## config.mk

```make
export PLATFORM = ihp-sg13g2
export DESIGN_NAME = pipeline_hazard_ctrl_flat
export DESIGN_NICKNAME = d
export VERILOG_FILES = /design/src/rtl/pipeline_hazard_ctrl_if.sv /design/src/rtl/pipeline_hazard_ctrl.sv /design/src/flat_wrapper.sv
export SDC_FILE = /design/constraint.sdc
export NUM_CORES = 1
export LEC_CHECK = 0
export BUFFER_PORTS_ARGS = -buffer_cell sg13g2_buf_2
export CAP_MARGIN = 15
export CORE_UTILIZATION = 50
export CTS_CLUSTER_SIZE = 5
export DETAILED_ROUTE_END_ITERATION = 16
export GPL_ROUTABILITY_DRIVEN = 0
export GPL_TIMING_DRIVEN = 0
export PLACE_DENSITY = 0.9
export SKIP_CTS_REPAIR_TIMING = 1
export SLEW_MARGIN = 5
export SYNTH_ARGS = -nofsm -noshare
export SYNTH_HDL_FRONTEND = slang
export SYNTH_SLANG_ARGS = --single-unit
```

## constraint.sdc

```tcl
create_clock -name clk -period 1.48 [get_ports clk]
set_clock_uncertainty 0.1 [all_clocks]
set_input_delay 0.296 -clock clk [delete_from_list [all_inputs] [get_ports clk]]
set_output_delay 0.296 -clock clk [all_outputs]
set_load 0.02 [all_outputs]
```

## src/rtl/pipeline_hazard_ctrl_if.sv

```systemverilog
// pipeline_hazard_ctrl_if: pipeline-stage observation inputs and hazard-control outputs
interface pipeline_hazard_ctrl_if #(
  parameter int REG_W = 5,
  parameter int CNT_W = 32
);
  logic             id_valid, id_uses_rs1, id_uses_rs2;
  logic [REG_W-1:0] id_rs1, id_rs2;
  logic             ex_valid, ex_reg_write, ex_mem_read, ex_branch_taken;
  logic [REG_W-1:0] ex_rd;
  logic             mem_valid, mem_reg_write, mem_mem_read, mem_req;
  logic [REG_W-1:0] mem_rd;
  logic             dmem_ready;
  logic             wb_valid, wb_reg_write;
  logic [REG_W-1:0] wb_rd;
  logic             pc_stall, if_id_stall, id_ex_stall, ex_mem_stall;
  logic             if_id_flush, id_ex_flush, mem_wb_flush;
  logic [1:0]       fwd_a, fwd_b;
  logic             mem_timeout;
  logic [CNT_W-1:0] stall_cnt, flush_cnt;
  modport master (
    output id_valid, id_uses_rs1, id_uses_rs2, id_rs1, id_rs2,
           ex_valid, ex_reg_write, ex_mem_read, ex_branch_taken, ex_rd,
           mem_valid, mem_reg_write, mem_mem_read, mem_req, mem_rd, dmem_ready,
           wb_valid, wb_reg_write, wb_rd,
    input  pc_stall, if_id_stall, id_ex_stall, ex_mem_stall,
           if_id_flush, id_ex_flush, mem_wb_flush, fwd_a, fwd_b,
           mem_timeout, stall_cnt, flush_cnt
  );
  modport slave (
    input  id_valid, id_uses_rs1, id_uses_rs2, id_rs1, id_rs2,
           ex_valid, ex_reg_write, ex_mem_read, ex_branch_taken, ex_rd,
           mem_valid, mem_reg_write, mem_mem_read, mem_req, mem_rd, dmem_ready,
           wb_valid, wb_reg_write, wb_rd,
    output pc_stall, if_id_stall, id_ex_stall, ex_mem_stall,
           if_id_flush, id_ex_flush, mem_wb_flush, fwd_a, fwd_b,
           mem_timeout, stall_cnt, flush_cnt
  );
endinterface

```

## src/rtl/pipeline_hazard_ctrl.sv

```systemverilog
// pipeline_hazard_ctrl: stall/flush/forwarding control with memory-wait watchdog and perf counters
module pipeline_hazard_ctrl #(
  parameter int REG_W   = 5,
  parameter int CNT_W   = 32,
  parameter int TIMEOUT = 64
) (
  input logic clk,
  input logic reset,
  pipeline_hazard_ctrl_if.slave bus
);
  typedef enum logic [1:0] {RUN, MEM_WAIT, ERROR} state_e;
  localparam int WC_W = $clog2(TIMEOUT + 1);
  localparam logic [WC_W-1:0] TO = WC_W'(TIMEOUT);
  state_e state_q, state_d;
  logic [WC_W-1:0] wcnt_q, wcnt_d, wcnt_inc;
  logic [1:0] fwd_a_q, fwd_a_d, fwd_b_q, fwd_b_d;
  logic [CNT_W-1:0] stall_cnt_q, stall_cnt_d, flush_cnt_q, flush_cnt_d;
  logic req_stall, mem_stall, redirect, load_use, ex_w, mem_w;
  logic pc_stall, id_ex_stall, if_id_flush, id_ex_flush;
  logic unused_wb;
  assign unused_wb = ^{bus.wb_valid, bus.wb_reg_write, bus.wb_rd, bus.mem_mem_read};
  function automatic logic [1:0] sel(input logic uses, input logic [REG_W-1:0] r,
                                     input logic exw, input logic [REG_W-1:0] exrd,
                                     input logic memw, input logic [REG_W-1:0] memrd);
    return (!uses || r == '0) ? 2'b00 : (exw && exrd == r) ? 2'b01 :
           (memw && memrd == r) ? 2'b10 : 2'b00;
  endfunction
  always_comb begin
    req_stall = bus.mem_valid && bus.mem_req && !bus.dmem_ready;
    mem_stall = req_stall || state_q == ERROR;
    redirect  = bus.ex_branch_taken && bus.ex_valid;
    load_use  = bus.id_valid && bus.ex_valid && bus.ex_mem_read && bus.ex_rd != '0 &&
                ((bus.id_uses_rs1 && bus.id_rs1 == bus.ex_rd) ||
                 (bus.id_uses_rs2 && bus.id_rs2 == bus.ex_rd));
    pc_stall    = !reset && (mem_stall || (!redirect && load_use));
    id_ex_stall = !reset && mem_stall;
    if_id_flush = !reset && !mem_stall && redirect;
    id_ex_flush = !reset && !mem_stall && (redirect || load_use);
  end
  always_ff @(posedge clk) begin
    state_q <= reset ? RUN : state_d;
    wcnt_q  <= reset ? '0 : wcnt_d;
  end
  always_comb begin
    wcnt_inc = wcnt_q + WC_W'(1);
    state_d  = state_q == RUN ? (req_stall ? MEM_WAIT : RUN) :
               state_q == MEM_WAIT ? (bus.dmem_ready ? RUN : (wcnt_inc == TO ? ERROR : MEM_WAIT)) :
               ERROR;
    wcnt_d   = state_q == RUN ? (req_stall ? WC_W'(1) : '0) :
               state_q == MEM_WAIT ? (bus.dmem_ready ? '0 : wcnt_inc) : wcnt_q;
  end
  always_comb begin
    bus.pc_stall     = pc_stall;
    bus.if_id_stall  = pc_stall;
    bus.id_ex_stall  = id_ex_stall;
    bus.ex_mem_stall = id_ex_stall;
    bus.mem_wb_flush = id_ex_stall;
    bus.if_id_flush  = if_id_flush;
    bus.id_ex_flush  = id_ex_flush;
    bus.mem_timeout  = state_q == ERROR;
    bus.fwd_a        = fwd_a_q;
    bus.fwd_b        = fwd_b_q;
    bus.stall_cnt    = stall_cnt_q;
    bus.flush_cnt    = flush_cnt_q;
  end
  // EX forwarding only from non-load producers; a load in EX is covered by the load-use bubble
  always_comb begin
    ex_w  = bus.ex_valid && bus.ex_reg_write && !bus.ex_mem_read;
    mem_w = bus.mem_valid && bus.mem_reg_write;
    fwd_a_d = id_ex_flush ? 2'b00 : id_ex_stall ? fwd_a_q :
              sel(bus.id_uses_rs1, bus.id_rs1, ex_w, bus.ex_rd, mem_w, bus.mem_rd);
    fwd_b_d = id_ex_flush ? 2'b00 : id_ex_stall ? fwd_b_q :
              sel(bus.id_uses_rs2, bus.id_rs2, ex_w, bus.ex_rd, mem_w, bus.mem_rd);
    stall_cnt_d = (pc_stall && !(&stall_cnt_q)) ? stall_cnt_q + 1'b1 : stall_cnt_q;
    flush_cnt_d = ((if_id_flush || id_ex_flush) && !(&flush_cnt_q)) ? flush_cnt_q + 1'b1 : flush_cnt_q;
  end
  always_ff @(posedge clk) begin
    fwd_a_q     <= reset ? 2'b00 : fwd_a_d;
    fwd_b_q     <= reset ? 2'b00 : fwd_b_d;
    stall_cnt_q <= reset ? '0 : stall_cnt_d;
    flush_cnt_q <= reset ? '0 : flush_cnt_d;
  end
endmodule

```

## src/flat_wrapper.sv

```systemverilog
// flat-port wrapper written by rule: the top's interface ports become plain ports
module pipeline_hazard_ctrl_flat 
#(
  parameter int REG_W   = 5,
  parameter int CNT_W   = 32,
  parameter int TIMEOUT = 64
)
  (clk, reset, bus_id_valid, bus_id_uses_rs1, bus_id_uses_rs2, bus_id_rs1, bus_id_rs2, bus_ex_valid, bus_ex_reg_write, bus_ex_mem_read, bus_ex_branch_taken, bus_ex_rd, bus_mem_valid, bus_mem_reg_write, bus_mem_mem_read, bus_mem_req, bus_mem_rd, bus_dmem_ready, bus_wb_valid, bus_wb_reg_write, bus_wb_rd, bus_pc_stall, bus_if_id_stall, bus_id_ex_stall, bus_ex_mem_stall, bus_if_id_flush, bus_id_ex_flush, bus_mem_wb_flush, bus_fwd_a, bus_fwd_b, bus_mem_timeout, bus_stall_cnt, bus_flush_cnt);
  pipeline_hazard_ctrl_if #(.REG_W(REG_W), .CNT_W(CNT_W)) bus_i ();
  input logic clk;
  input logic reset;
  input wire logic [$bits(bus_i.id_valid)-1:0] bus_id_valid;
  input wire logic [$bits(bus_i.id_uses_rs1)-1:0] bus_id_uses_rs1;
  input wire logic [$bits(bus_i.id_uses_rs2)-1:0] bus_id_uses_rs2;
  input wire logic [$bits(bus_i.id_rs1)-1:0] bus_id_rs1;
  input wire logic [$bits(bus_i.id_rs2)-1:0] bus_id_rs2;
  input wire logic [$bits(bus_i.ex_valid)-1:0] bus_ex_valid;
  input wire logic [$bits(bus_i.ex_reg_write)-1:0] bus_ex_reg_write;
  input wire logic [$bits(bus_i.ex_mem_read)-1:0] bus_ex_mem_read;
  input wire logic [$bits(bus_i.ex_branch_taken)-1:0] bus_ex_branch_taken;
  input wire logic [$bits(bus_i.ex_rd)-1:0] bus_ex_rd;
  input wire logic [$bits(bus_i.mem_valid)-1:0] bus_mem_valid;
  input wire logic [$bits(bus_i.mem_reg_write)-1:0] bus_mem_reg_write;
  input wire logic [$bits(bus_i.mem_mem_read)-1:0] bus_mem_mem_read;
  input wire logic [$bits(bus_i.mem_req)-1:0] bus_mem_req;
  input wire logic [$bits(bus_i.mem_rd)-1:0] bus_mem_rd;
  input wire logic [$bits(bus_i.dmem_ready)-1:0] bus_dmem_ready;
  input wire logic [$bits(bus_i.wb_valid)-1:0] bus_wb_valid;
  input wire logic [$bits(bus_i.wb_reg_write)-1:0] bus_wb_reg_write;
  input wire logic [$bits(bus_i.wb_rd)-1:0] bus_wb_rd;
  output wire logic [$bits(bus_i.pc_stall)-1:0] bus_pc_stall;
  output wire logic [$bits(bus_i.if_id_stall)-1:0] bus_if_id_stall;
  output wire logic [$bits(bus_i.id_ex_stall)-1:0] bus_id_ex_stall;
  output wire logic [$bits(bus_i.ex_mem_stall)-1:0] bus_ex_mem_stall;
  output wire logic [$bits(bus_i.if_id_flush)-1:0] bus_if_id_flush;
  output wire logic [$bits(bus_i.id_ex_flush)-1:0] bus_id_ex_flush;
  output wire logic [$bits(bus_i.mem_wb_flush)-1:0] bus_mem_wb_flush;
  output wire logic [$bits(bus_i.fwd_a)-1:0] bus_fwd_a;
  output wire logic [$bits(bus_i.fwd_b)-1:0] bus_fwd_b;
  output wire logic [$bits(bus_i.mem_timeout)-1:0] bus_mem_timeout;
  output wire logic [$bits(bus_i.stall_cnt)-1:0] bus_stall_cnt;
  output wire logic [$bits(bus_i.flush_cnt)-1:0] bus_flush_cnt;
  assign bus_i.id_valid = bus_id_valid;
  assign bus_i.id_uses_rs1 = bus_id_uses_rs1;
  assign bus_i.id_uses_rs2 = bus_id_uses_rs2;
  assign bus_i.id_rs1 = bus_id_rs1;
  assign bus_i.id_rs2 = bus_id_rs2;
  assign bus_i.ex_valid = bus_ex_valid;
  assign bus_i.ex_reg_write = bus_ex_reg_write;
  assign bus_i.ex_mem_read = bus_ex_mem_read;
  assign bus_i.ex_branch_taken = bus_ex_branch_taken;
  assign bus_i.ex_rd = bus_ex_rd;
  assign bus_i.mem_valid = bus_mem_valid;
  assign bus_i.mem_reg_write = bus_mem_reg_write;
  assign bus_i.mem_mem_read = bus_mem_mem_read;
  assign bus_i.mem_req = bus_mem_req;
  assign bus_i.mem_rd = bus_mem_rd;
  assign bus_i.dmem_ready = bus_dmem_ready;
  assign bus_i.wb_valid = bus_wb_valid;
  assign bus_i.wb_reg_write = bus_wb_reg_write;
  assign bus_i.wb_rd = bus_wb_rd;
  assign bus_pc_stall = bus_i.pc_stall;
  assign bus_if_id_stall = bus_i.if_id_stall;
  assign bus_id_ex_stall = bus_i.id_ex_stall;
  assign bus_ex_mem_stall = bus_i.ex_mem_stall;
  assign bus_if_id_flush = bus_i.if_id_flush;
  assign bus_id_ex_flush = bus_i.id_ex_flush;
  assign bus_mem_wb_flush = bus_i.mem_wb_flush;
  assign bus_fwd_a = bus_i.fwd_a;
  assign bus_fwd_b = bus_i.fwd_b;
  assign bus_mem_timeout = bus_i.mem_timeout;
  assign bus_stall_cnt = bus_i.stall_cnt;
  assign bus_flush_cnt = bus_i.flush_cnt;
  pipeline_hazard_ctrl #(.REG_W(REG_W), .CNT_W(CNT_W), .TIMEOUT(TIMEOUT)) u_core (.clk(clk), .reset(reset), .bus(bus_i));
endmodule
```

==> results_tabular.tex, run 1 <==
\begin{tabular}{lr}
\hline
Metric & Value \\
\hline
\multicolumn{2}{l}{\textbf{Run status}} \\
\quad Result of the run & finished with violations \\
\quad Failing checks & fanout limit, setup timing \\
\multicolumn{2}{l}{\textbf{Worst setup path}} \\
\quad Worst Path Required & 1.08 ns \\
\quad Worst path max stage delay & 0.18 ns \\
\quad Kind of end point of the critical path & output pin \\
\quad Maximum fanout along the worst path & 4 \\
\quad Category of the most critical setup path & flop to output pin \\
\quad Critical path data arrival time & 1.36 ns \\
\quad List of cells traversed by the critical path & nand2b\_2, nand2\_2, nand2\_2, buf\_8, o21ai\_1, buf\_2, buf\_2, buf\_8 \\
\quad Slowest stage cell, crit path & dfrbpq\_2 \\
\quad Worst R2R Setup Slack & -0.22 ns \\
\quad Critical path startpoint category & flop \\
\multicolumn{2}{l}{\textbf{Die}} \\
\quad Initial Util & 0.511 \\
\quad Die ar. & 27,500 um\^{}2 \\
\quad Die boundary width & 166 um \\
\quad Number of tapcells & 0 \\
\quad Core Area & 16,700 um\^{}2 \\
\quad Vertical extent of the die & 166 um \\
\quad I/O pin cnt & 117 \\
\quad Placement Rows & 34 \\
\multicolumn{2}{l}{\textbf{Yosys}} \\
\quad Leading register cell type out of synthesis & dfrbpq\_1 \\
\quad Netlist area before placement & 8550 um\^{}2 \\
\quad Yosys synthesis warning count & 1 \\
\quad Average footprint of a synthesized cell & 15.6 um\^{}2 \\
\quad Area share of the largest cell type after synthesis & 0.441 \\
\quad Number of synthesized register bits & 77 \\
\quad Leading post-synthesis cells by instance count & dfrbpq\_1, a21oi\_1, nor2\_1 \\
\quad Number of distinct standard cells referenced by the synthesized netlist & 38 \\
\quad Sequential element share of the synthesized area & 0.441 \\
\quad Most common cell in the netlist & dfrbpq\_1 \\
\quad Cell count after synthesis & 549 \\
\quad Library cell occupying the most area in the post-synthesis netlist & dfrbpq\_1 \\
\quad Cells taking the most area after synthesis & dfrbpq\_1, a21oi\_1, nand3\_1 \\
\multicolumn{2}{l}{\textbf{Global route}} \\
\quad Total routing usage reported by global routing & 0.0957 \\
\quad Wire length of the first global-routing pass & 30,700 um \\
\quad Vias in the first global route & 4,604 \\
\quad Maximum number of pins on one net before global-route repair & 17 \\
\quad GR Overflow Total & 0 \\
\quad Initial antenna violation count & 0 \\
\multicolumn{2}{l}{\textbf{STA}} \\
\quad Slew @ Worst Pin & 0.292 ns \\
\quad Part of the cycle the worst path needs & 1.19 \\
\quad Worst Setup Slack, final & -0.278 ns \\
\quad Final-report max-slew violation count & 0 \\
\quad Setup TNS & -8.35 ns \\
\quad F\_max & 569 MHz \\
\quad Pins over their fanout limit & 1 \\
\quad Slew headroom & 0.884 \\
\quad Post-layout minimum cycle time & 1.76 ns \\
\quad Final Hold Vio Count & 0 \\
\quad Setup repair after global routing missed its margin & yes \\
\quad Setup-failing EPs final & 61 \\
\multicolumn{2}{l}{\textbf{Clock tree}} \\
\quad Clk pin slew, worst setup/hold paths & 0.03 ns \\
\quad Number of buffers on the longest clock path & 2 \\
\quad Maximum level of the CTS H-tree & 4 \\
\quad CTS sink cnt & 77 \\
\quad CTS tree & built \\
\quad Root buffer selected by CTS & buf\_4 \\
\quad TritonCTS buffer count & 17 \\
\quad Clock latency at the later pin of the worst-skew pair & 0.33 ns \\
\multicolumn{2}{l}{\textbf{Finish}} \\
\quad Post-layout nets & 901 \\
\quad Fraction of layout instances using a drive strength above 1 & 0.282 \\
\quad Diode insertion count for antenna repair & 0 \\
\quad Non-filler cells, final & 873 \\
\quad End-of-flow core utilization & 0.732 \\
\quad Signed area change from the synthesized netlist to the final layout & 43.2\% \\
\multicolumn{2}{l}{\textbf{Routing}} \\
\quad Number of detailed-route iterations in the first pass & 4 \\
\quad Routed wire per std cell & 27.9 um \\
\quad Average vias per placed instance & 6.33 \\
\quad Count of antenna-violating nets left after detailed routing & 0 \\
\quad Detailed-route via count & 5,525 \\
\quad Iteration-0 DRC count of the detailed router & 386 \\
\quad Remaining design rule violation count & 0 \\
\quad Routed Metal2 length & 13,200 um \\
\quad Metal4 Routed Length & 2290 um \\
\quad Final wirelength & 24,400 um \\
\quad Metal3 wirelength from detailed routing & 8910 um \\
\multicolumn{2}{l}{\textbf{Power}} \\
\quad Worst voltage drop across the vdd grid & 8.96 mV \\
\quad Total power divided by cell area & 378 nW/um\^{}2 \\
\quad Cell internal power dissipation & 0.00384 W \\
\quad Leak pwr & 382 nW \\
\quad Share of total power in combinational logic & 0.059 \\
\quad Clock power frac & 0.331 \\
\quad Net load switching power & 0.000791 W \\
\quad Sequential share of power & 0.609 \\
\quad Share of total power consumed by net switching & 0.171 \\
\multicolumn{2}{l}{\textbf{Job}} \\
\quad Count of max-cap constraint violations & 0 \\
\multicolumn{2}{l}{\textbf{Placed design}} \\
\quad Number of input and output port buffers inserted & 108 \\
\quad Cell count after placement & 752 \\
\quad HPWL Detailed & 15,700 um \\
\multicolumn{2}{l}{\textbf{Min path}} \\
\quad Hold Crit Class & primary input to flop \\
\hline
\end{tabular}
==> layer usage <==
layer | track usage | part of all wire | up-vias
Metal1 | - | - | 2561
Metal2 | 0.267 | 0.54 | 2571
Metal3 | 0.129 | 0.37 | 386
Metal4 | 0.00476 | 0.094 | 7
Metal5 | 0 | 0.0018 | -
==> critical path, delay by kind of cell, from the launching register on <==
kind / cells / cell delay, ns
simple gates: 3 / 0.33
flops: 1 / 0.18
compound gates: 1 / 0.09
buf+inv: 4 / 0.44
==> placed cells by master, fill, tap and decap left out, types with 7 or more instances in the layout <==
master | Yosys | final
a21oi_1 | 45 | 35
xor2_1 | 15 | 15
o21ai_1 | 29 | 29
nand3_1 | 38 | 38
nor4_2 | 3 | 11
nor3_1 | 15 | 7
inv_1 | 31 | 34
a21o_1 | 16 | 16
tiehi | 1 | 77
nand2_2 | 2 | 7
nor2b_1 | 17 | 17
nand4_1 | 20 | 20
buf_8 | 2 | 34
nor3_2 | 2 | 10
buf_1 | 22 | 115
dfrbpq_1 | 77 | 48
or3_1 | 16 | 16
nand2_1 | 40 | 35
buf_16 | 0 | 8
and4_1 | 19 | 15
mux2_1 | 16 | 16
dfrbpq_2 | 0 | 29
nor2_1 | 41 | 38
and2_1 | 11 | 10
xnor2_1 | 16 | 16
a21oi_2 | 1 | 11
nand3b_1 | 8 | 8
buf_2 | 9 | 117
==> metrics by stage <==
stage	hold slack [ns]	setup WS, ns	cell area (um^2)	total power [W]
floorplan	0.208	-0.103	9270	0.00298
global route	0.137	-0.357	12200	0.00474
CTS	0.129	-0.870	10900	0.00456
global placement	0.182	-0.426	10200	0.00305
detailed placement	0.186	-1.03	10400	0.00307
finish	0.146	-0.278	12200	0.00463
==> final timing paths <==
check	from	endpoint	cells after the start
worst max-delay path	u_core.state_q[0]$_SDFF_PP0_	bus_pc_stall	8
worst min-delay path	bus_dmem_ready	u_core.state_q[1]$_SDFF_PP0_	4
worst max register to register	u_core.bus.stall_cnt[25]$_SDFFE_PP0P_	u_core.bus.stall_cnt[28]$_SDFFE_PP0P_	9
worst min register to register	u_core.bus.fwd_a[0]$_SDFFE_PP0N_	u_core.bus.fwd_a[0]$_SDFFE_PP0N_	2
==> cell families after synthesis <==
kind of cell,share of synthesized area
other,0.000849
AND/OR/NAND/NOR,0.300
XOR/XNOR,0.0527
buffers and inverters,0.0582
flip-flops,0.441
AO/OA/AOI/OAI,0.113
multiplexers,0.0340
==> area by class of cell <==
| class | instances | area, um^2 |
|---|---|---|
| Clock inverter | 3 | 16.3 |
| Clock buffer | 29 | 479 |
| Fill cell | 667 | 4480 |
| Multi-Input combinational cell | 404 | 4510 |
| Sequential cell | 77 | 3820 |
| Timing Repair Buffer | 219 | 2190 |
| Inverter | 33 | 194 |
| Tie cell | 77 | 559 |
| Buffer | 31 | 464 |
==> state kept, by name, indices dropped and copies added (netlist names) <==
| name | count |
|---|---|
| u_core.bus.flush_cnt | 32 |
| u_core.bus.stall_cnt | 32 |
| u_core.wcnt_q | 7 |
| u_core.bus.fwd_a | 2 |
| u_core.bus.fwd_b | 2 |
| u_core.state_q | 2 |
==> power by group through the flow <==
stage / Clock (W) / Sequential [W] / Combinational (W)
3_5_place_dp: 0 / 0.00285 / 0.000219
2_1_floorplan: 0 / 0.00285 / 0.000128
3_3_place_gp: 0 / 0.00285 / 0.000200
4_1_cts: 0.00152 / 0.00282 / 0.000219
5_1_grt: 0.00162 / 0.00282 / 0.000295
6_report: 0.00153 / 0.00282 / 0.000275
No activity file was read; power rests on OpenSTA's default activity.
==> inputs of run 2 (changes only) <==
--- a/config.mk
+++ b/config.mk
@@ -7,12 +7,12 @@
 export LEC_CHECK = 0
 export BUFFER_PORTS_ARGS = -buffer_cell sg13g2_buf_2
 export CAP_MARGIN = 15
-export CORE_UTILIZATION = 50
+export CORE_UTILIZATION = 40
 export CTS_CLUSTER_SIZE = 5
 export DETAILED_ROUTE_END_ITERATION = 16
 export GPL_ROUTABILITY_DRIVEN = 0
 export GPL_TIMING_DRIVEN = 0
-export PLACE_DENSITY = 0.9
+export PLACE_DENSITY = 0.76
 export SKIP_CTS_REPAIR_TIMING = 1
 export SLEW_MARGIN = 5
 export SYNTH_ARGS = -nofsm -noshare
==> results_tabular.tex, run 2 (synthesized netlist as in run 1, its figures left out) <==
\begin{tabular}{lr}
\hline
Metric & Value \\
\hline
\multicolumn{2}{l}{\textbf{Finish}} \\
\quad Most frequent cells in the layout & buf\_2, buf\_1, tiehi \\
\quad Diode insertion count for antenna repair & 0 \\
\quad Fraction of layout instances using a drive strength above 1 & 0.277 \\
\quad Most frequent standard cell in the layout excluding fill and tap cells & buf\_2 \\
\quad Signed area change from the synthesized netlist to the final layout & 49.3\% \\
\quad Post-layout nets & 893 \\
\multicolumn{2}{l}{\textbf{Worst setup path}} \\
\quad Gate family responsible for the most delay along the worst path & simple AND/OR/NAND/NOR gates \\
\quad Most repeated library cell on the critical path & and4\_1 \\
\quad Slowest stage cell, crit path & dfrbpq\_2 \\
\quad Critical path data arrival time & 1.80 ns \\
\quad Kind of end point of the critical path & flop \\
\quad List of cells traversed by the critical path & and4\_1, and4\_1, buf\_2, buf\_8, and4\_1, buf\_8, nand3\_1, o21ai\_1, a21oi\_2 \\
\quad Critical path startpoint category & flop \\
\quad Worst path max stage delay & 0.20 ns \\
\quad Number of buffer and inverter instances along the worst setup path & 3 \\
\quad Worst Path Required & 1.55 ns \\
\quad Maximum fanout along the worst path & 7 \\
\quad Category of the most critical setup path & flop to flop \\
\multicolumn{2}{l}{\textbf{Die}} \\
\quad Die ar. & 32,800 um\^{}2 \\
\quad Die boundary width & 181 um \\
\quad Placement Rows & 38 \\
\quad Number of tapcells & 0 \\
\quad Vertical extent of the die & 181 um \\
\quad Core Area & 20,900 um\^{}2 \\
\quad Initial Util & 0.409 \\
\quad I/O pin cnt & 117 \\
\multicolumn{2}{l}{\textbf{Routing}} \\
\quad Number of detailed-route iterations in the first pass & 4 \\
\quad Average vias per placed instance & 5.61 \\
\quad Detailed-route via count & 4,852 \\
\quad Count of antenna-violating nets left after detailed routing & 0 \\
\quad Routed wire per std cell & 24.2 um \\
\quad Iteration-0 DRC count of the detailed router & 304 \\
\quad Remaining design rule violation count & 0 \\
\quad Final wirelength & 20,900 um \\
\multicolumn{2}{l}{\textbf{Clock tree}} \\
\quad Number of buffers on the longest clock path & 2 \\
\quad Clock latency at the later pin of the worst-skew pair & 0.30 ns \\
\quad TritonCTS buffer count & 17 \\
\quad Maximum level of the CTS H-tree & 4 \\
\quad Clk pin slew, worst setup/hold paths & 0.03 ns \\
\quad Root buffer selected by CTS & buf\_8 \\
\quad CTS sink cnt & 77 \\
\quad CTS tree & built \\
\multicolumn{2}{l}{\textbf{Min path}} \\
\quad Hold Crit Class & primary input to flop \\
\multicolumn{2}{l}{\textbf{Global route}} \\
\quad Total routing usage reported by global routing & 0.0784 \\
\quad GR Metal3 Demand/Resource & 0.117 \\
\quad Wire length of the first global-routing pass & 29,600 um \\
\quad Metal4 usage & 0 \\
\quad Vias in the first global route & 4,441 \\
\quad Grt peak-use layer & Metal2 \\
\quad Metal2 routing resource usage after global routing & 0.207 \\
\quad GR Overflow Total & 0 \\
\quad Initial antenna violation count & 0 \\
\quad Maximum number of pins on one net before global-route repair & 17 \\
\multicolumn{2}{l}{\textbf{STA}} \\
\quad Slew @ Worst Pin & 0.282 ns \\
\quad F\_max & 577 MHz \\
\quad Setup TNS & -4.52 ns \\
\quad Final-report max-slew violation count & 0 \\
\quad Setup-failing EPs final & 47 \\
\quad Pins over their fanout limit & 1 \\
\quad Setup repair after global routing missed its margin & yes \\
\quad Slew headroom & 0.887 \\
\quad Worst Setup Slack, final & -0.252 ns \\
\quad Post-layout minimum cycle time & 1.73 ns \\
\quad Final Hold Vio Count & 0 \\
\quad Part of the cycle the worst path needs & 1.17 \\
\multicolumn{2}{l}{\textbf{Run status}} \\
\quad Result of the run & finished with violations \\
\quad Failing checks & fanout limit, setup timing \\
\multicolumn{2}{l}{\textbf{Job}} \\
\quad Count of max-cap constraint violations & 0 \\
\multicolumn{2}{l}{\textbf{Placed design}} \\
\quad HPWL Detailed & 15,200 um \\
\quad Post-placement setup slack & -1.03 ns \\
\quad Number of input and output port buffers inserted & 108 \\
\multicolumn{2}{l}{\textbf{Power}} \\
\quad Leak pwr & 603 nW \\
\quad Worst voltage drop across the vdd grid & 8.47 mV \\
\quad Total power divided by cell area & 434 nW/um\^{}2 \\
\hline
\end{tabular}
==> run 2: report_power, final <==
group / switching, W / internal (W) / total [W]
Clock: 0.000724 / 0.00171 / 0.00244
Combinational: 0.000158 / 0.000124 / 0.000282
Sequential: 0.00000169 / 0.00282 / 0.00283
==> run 2: path summary, 6_finish.rpt <==
path                                              from                               endpoint  slack [ns]  cells after the start
hold / removal                          bus_dmem_ready          u_core.wcnt_q[1]$_SDFFE_PP0P_        0.19                      4
hold reg to reg       u_core.bus.fwd_b[1]$_SDFFE_PP0N_       u_core.bus.fwd_b[1]$_SDFFE_PP0N_        0.19                      2
setup reg to reg  u_core.bus.stall_cnt[5]$_SDFFE_PP0P_  u_core.bus.stall_cnt[28]$_SDFFE_PP0P_       -0.25                      9
setup / recovery  u_core.bus.stall_cnt[5]$_SDFFE_PP0P_  u_core.bus.stall_cnt[28]$_SDFFE_PP0P_       -0.25                      9
==> run 2: routing by layer <==
layer	routed length, um	part of all wire
Metal2	11900	0.57
Metal4	663	0.032
Metal3	8400	0.40
Metal5	0	0
==> run 2: metrics by stage <==
| stage | hold slack (ns) | std cells | area [um^2] | util | power, W |
|---|---|---|---|---|---|
| after CTS | 0.184 | 784 | 11200 | 0.538 | 0.00552 |
| after detailed placement | 0.186 | 752 | 10400 | 0.497 | 0.00307 |
| final | 0.192 | 865 | 12800 | 0.611 | 0.00554 |
| after global routing | 0.204 | 865 | 12800 | 0.611 | 0.00569 |
| after floorplan | 0.208 | 625 | 9270 | - | 0.00298 |
| after global placement | 0.181 | 733 | 10200 | 0.491 | 0.00306 |
==> run 2: worst reg2reg max path, stage by stage, from the launching register on <==
cell and delay (ns):
dfrbpq_2 0.20, and4_1 0.20, and4_1 0.20, buf_2 0.12, buf_8 0.08, and4_1 0.17
buf_8 0.09, nand3_1 0.15, o21ai_1 0.20, a21oi_2 0.09
==> run 2: final cells by class <==
class                           count  area, um^2
Fill cell                        1100        8130
Multi-Input combinational cell    404        4460
Sequential cell                    77        3810
Timing Repair Buffer              211        2350
Clock buffer                       29         836
Tie cell                           77         559
Buffer                             31         533
Inverter                           33         194
Clock inverter                      3        16.3
==> inputs of run 3 (changes only) <==
--- a/config.mk
+++ b/config.mk
@@ -13,7 +13,6 @@
 export GPL_ROUTABILITY_DRIVEN = 0
 export GPL_TIMING_DRIVEN = 0
 export PLACE_DENSITY = 0.76
-export SKIP_CTS_REPAIR_TIMING = 1
 export SLEW_MARGIN = 5
 export SYNTH_ARGS = -nofsm -noshare
 export SYNTH_HDL_FRONTEND = slang
==> results_tabular.tex, run 3 (synthesized netlist as in run 1, its figures left out) <==
\begin{tabular}{lr}
\hline
Metric & Value \\
\hline
\multicolumn{2}{l}{\textbf{Run status}} \\
\quad Result of the run & finished with violations \\
\quad Failing checks & fanout limit, setup timing \\
\multicolumn{2}{l}{\textbf{STA}} \\
\quad Final-report max-slew violation count & 0 \\
\quad Final Hold Vio Count & 0 \\
\quad Pins over their fanout limit & 1 \\
\quad Slew headroom & 0.893 \\
\quad Slew @ Worst Pin & 0.267 ns \\
\quad Worst Setup Slack, final & -0.204 ns \\
\quad Setup repair after global routing missed its margin & yes \\
\quad Part of the cycle the worst path needs & 1.14 \\
\quad F\_max & 594 MHz \\
\quad Post-route worst hold slack & 0.189 ns \\
\quad Post-layout minimum cycle time & 1.68 ns \\
\quad Setup-failing EPs final & 49 \\
\multicolumn{2}{l}{\textbf{Global route}} \\
\quad Metal4 usage & 0.00300 \\
\quad GR Metal3 Demand/Resource & 0.123 \\
\quad Vias in the first global route & 4,815 \\
\quad Metal2 routing resource usage after global routing & 0.231 \\
\quad Initial antenna violation count & 0 \\
\quad GR Overflow Total & 0 \\
\quad Wire length of the first global-routing pass & 32,500 um \\
\quad Maximum number of pins on one net before global-route repair & 17 \\
\quad Grt peak-use layer & Metal2 \\
\quad Total routing usage reported by global routing & 0.0862 \\
\multicolumn{2}{l}{\textbf{Worst setup path}} \\
\quad Slowest stage cell, crit path & or4\_1 \\
\quad Number of buffer and inverter instances along the worst setup path & 8 \\
\quad Maximum fanout along the worst path & 8 \\
\quad Most repeated library cell on the critical path & buf\_16 \\
\quad Critical path data arrival time & 1.75 ns \\
\quad Critical path startpoint category & primary input \\
\quad Worst path max stage delay & 0.23 ns \\
\quad List of cells traversed by the critical path & buf\_2, nand3b\_1, nand2\_2, nand2\_2, buf\_8, inv\_8, buf\_16, nor2\_2, or4\_1, buf\_8, buf\_16, buf\_16, buf\_16, o21ai\_1, a21oi\_2 \\
\quad Category of the most critical setup path & primary input to flop \\
\quad Gate family responsible for the most delay along the worst path & simple AND/OR/NAND/NOR gates \\
\quad Worst Path Required & 1.55 ns \\
\quad Kind of end point of the critical path & flop \\
\multicolumn{2}{l}{\textbf{Placed design}} \\
\quad HPWL Detailed & 15,200 um \\
\quad Number of input and output port buffers inserted & 108 \\
\quad Cell count after placement & 752 \\
\multicolumn{2}{l}{\textbf{Die}} \\
\quad Die boundary width & 181 um \\
\quad I/O pin cnt & 117 \\
\quad Placement Rows & 38 \\
\quad Number of tapcells & 0 \\
\quad Initial Util & 0.409 \\
\quad Die ar. & 32,800 um\^{}2 \\
\quad Vertical extent of the die & 181 um \\
\quad Core Area & 20,900 um\^{}2 \\
\multicolumn{2}{l}{\textbf{Clock tree}} \\
\quad Hold-fix buffers, CTS & 0 \\
\quad Maximum level of the CTS H-tree & 4 \\
\quad Clk pin slew, worst setup/hold paths & 0.03 ns \\
\quad CTS tree & built \\
\quad TritonCTS buffer count & 17 \\
\quad CTS sink cnt & 77 \\
\quad Root buffer selected by CTS & buf\_8 \\
\quad Clock latency at the later pin of the worst-skew pair & 0.30 ns \\
\quad Number of buffers on the longest clock path & 2 \\
\multicolumn{2}{l}{\textbf{Power}} \\
\quad Sequential share of power & 0.505 \\
\quad Worst voltage drop across the vdd grid & 7.11 mV \\
\quad Clock power frac & 0.437 \\
\quad Leak pwr & 595 nW \\
\quad Share of total power consumed by net switching & 0.162 \\
\quad Net load switching power & 0.000905 W \\
\quad Share of total power in combinational logic & 0.058 \\
\quad Total power divided by cell area & 426 nW/um\^{}2 \\
\quad Cell internal power dissipation & 0.00469 W \\
\multicolumn{2}{l}{\textbf{Finish}} \\
\quad Most frequent cells in the layout & buf\_1, buf\_2, tiehi \\
\quad Signed area change from the synthesized netlist to the final layout & 53.7\% \\
\quad Fraction of layout instances using a drive strength above 1 & 0.291 \\
\quad Diode insertion count for antenna repair & 0 \\
\quad Most frequent standard cell in the layout excluding fill and tap cells & buf\_1 \\
\quad Non-filler cells, final & 882 \\
\quad Post-layout nets & 910 \\
\multicolumn{2}{l}{\textbf{Routing}} \\
\quad Routed Metal2 length & 12,100 um \\
\quad Average vias per placed instance & 5.58 \\
\quad Count of antenna-violating nets left after detailed routing & 0 \\
\quad Remaining design rule violation count & 0 \\
\quad Final wirelength & 21,900 um \\
\quad Iteration-0 DRC count of the detailed router & 298 \\
\quad Routed wire per std cell & 24.8 um \\
\quad Number of detailed-route iterations in the first pass & 4 \\
\quad Metal3 wirelength from detailed routing & 8600 um \\
\quad Detailed-route via count & 4,920 \\
\quad Metal4 Routed Length & 1120 um \\
\multicolumn{2}{l}{\textbf{Min path}} \\
\quad Hold Crit Class & primary input to flop \\
\multicolumn{2}{l}{\textbf{Job}} \\
\quad Count of max-cap constraint violations & 0 \\
\hline
\end{tabular}
## run 3: metal layers
layer | up-vias | share of wire
Metal1 | 2575 | -
Metal2 | 2196 | 0.56
Metal3 | 149 | 0.39
Metal4 | 0 | 0.051
Metal5 | - | 0
## run 3: worst paths after layout
check,startpoint,to,slack [ns],depth (start not counted)
max reg2reg,u_core.state_q[0]$_SDFF_PP0_,u_core.bus.stall_cnt[27]$_SDFFE_PP0P_,-0.20,14
min reg2reg,u_core.bus.fwd_b[0]$_SDFFE_PP0N_,u_core.bus.fwd_b[0]$_SDFFE_PP0N_,0.19,2
min,reset,u_core.bus.flush_cnt[14]$_SDFFE_PP0P_,0.19,4
max,bus_dmem_ready,u_core.bus.stall_cnt[27]$_SDFFE_PP0P_,-0.20,15
## run 3: cell type report
class / count / area [um^2]
clock inverters: 3 / 16.3
inverters: 33 / 194
clock buffers: 29 / 836
plain buffers: 29 / 492
repair buffers: 230 / 2720
multi-input cells: 404 / 4490
flip-flops and latches: 77 / 3820
fillers: 1033 / 7750
tie cells: 77 / 559
## run 3: worst reg2reg max path, delay by kind of cell (launching register included)
kind | cells | stage delay [ns]
AOI/OAI and AO/OA | 2 | 0.24
buffers and inverters | 7 | 0.51
DFF | 1 | 0.18
and+or+nand+nor | 5 | 0.51
## run 3: stage by stage
stage	worst slack (ns)	total power, W	cell area, um^2	setup TNS (ns)	util
after global routing	-0.256	0.00574	13100	-8.31	0.629
after detailed placement	-1.03	0.00307	10400	-41.12	0.497
after floorplan	-0.103	0.00298	9270	-2.05	-
after CTS	-0.194	0.00558	12600	-5.06	0.601
final	-0.204	0.00560	13100	-4.96	0.629
after global placement	-0.477	0.00306	10200	-19.75	0.491
## run 3: power groups by stage
stage	Combinational (W)	Clock, W	Sequential [W]
2_1_floorplan	0.000128	0	0.00285
3_3_place_gp	0.000207	0	0.00285
3_5_place_dp	0.000218	0	0.00285
4_1_cts	0.000274	0.00248	0.00283
5_1_grt	0.000351	0.00257	0.00282
6_report	0.000322	0.00245	0.00283
## run 3: repair_timing
| action | 4_1_cts | 5_1_grt |
|---|---|---|
| gates resized for setup | 109 | 58 |
| pin swaps | 48 | 62 |
| endpoints found under the setup margin | 70 | 75 |
| setup buffers | 74 | 45 |
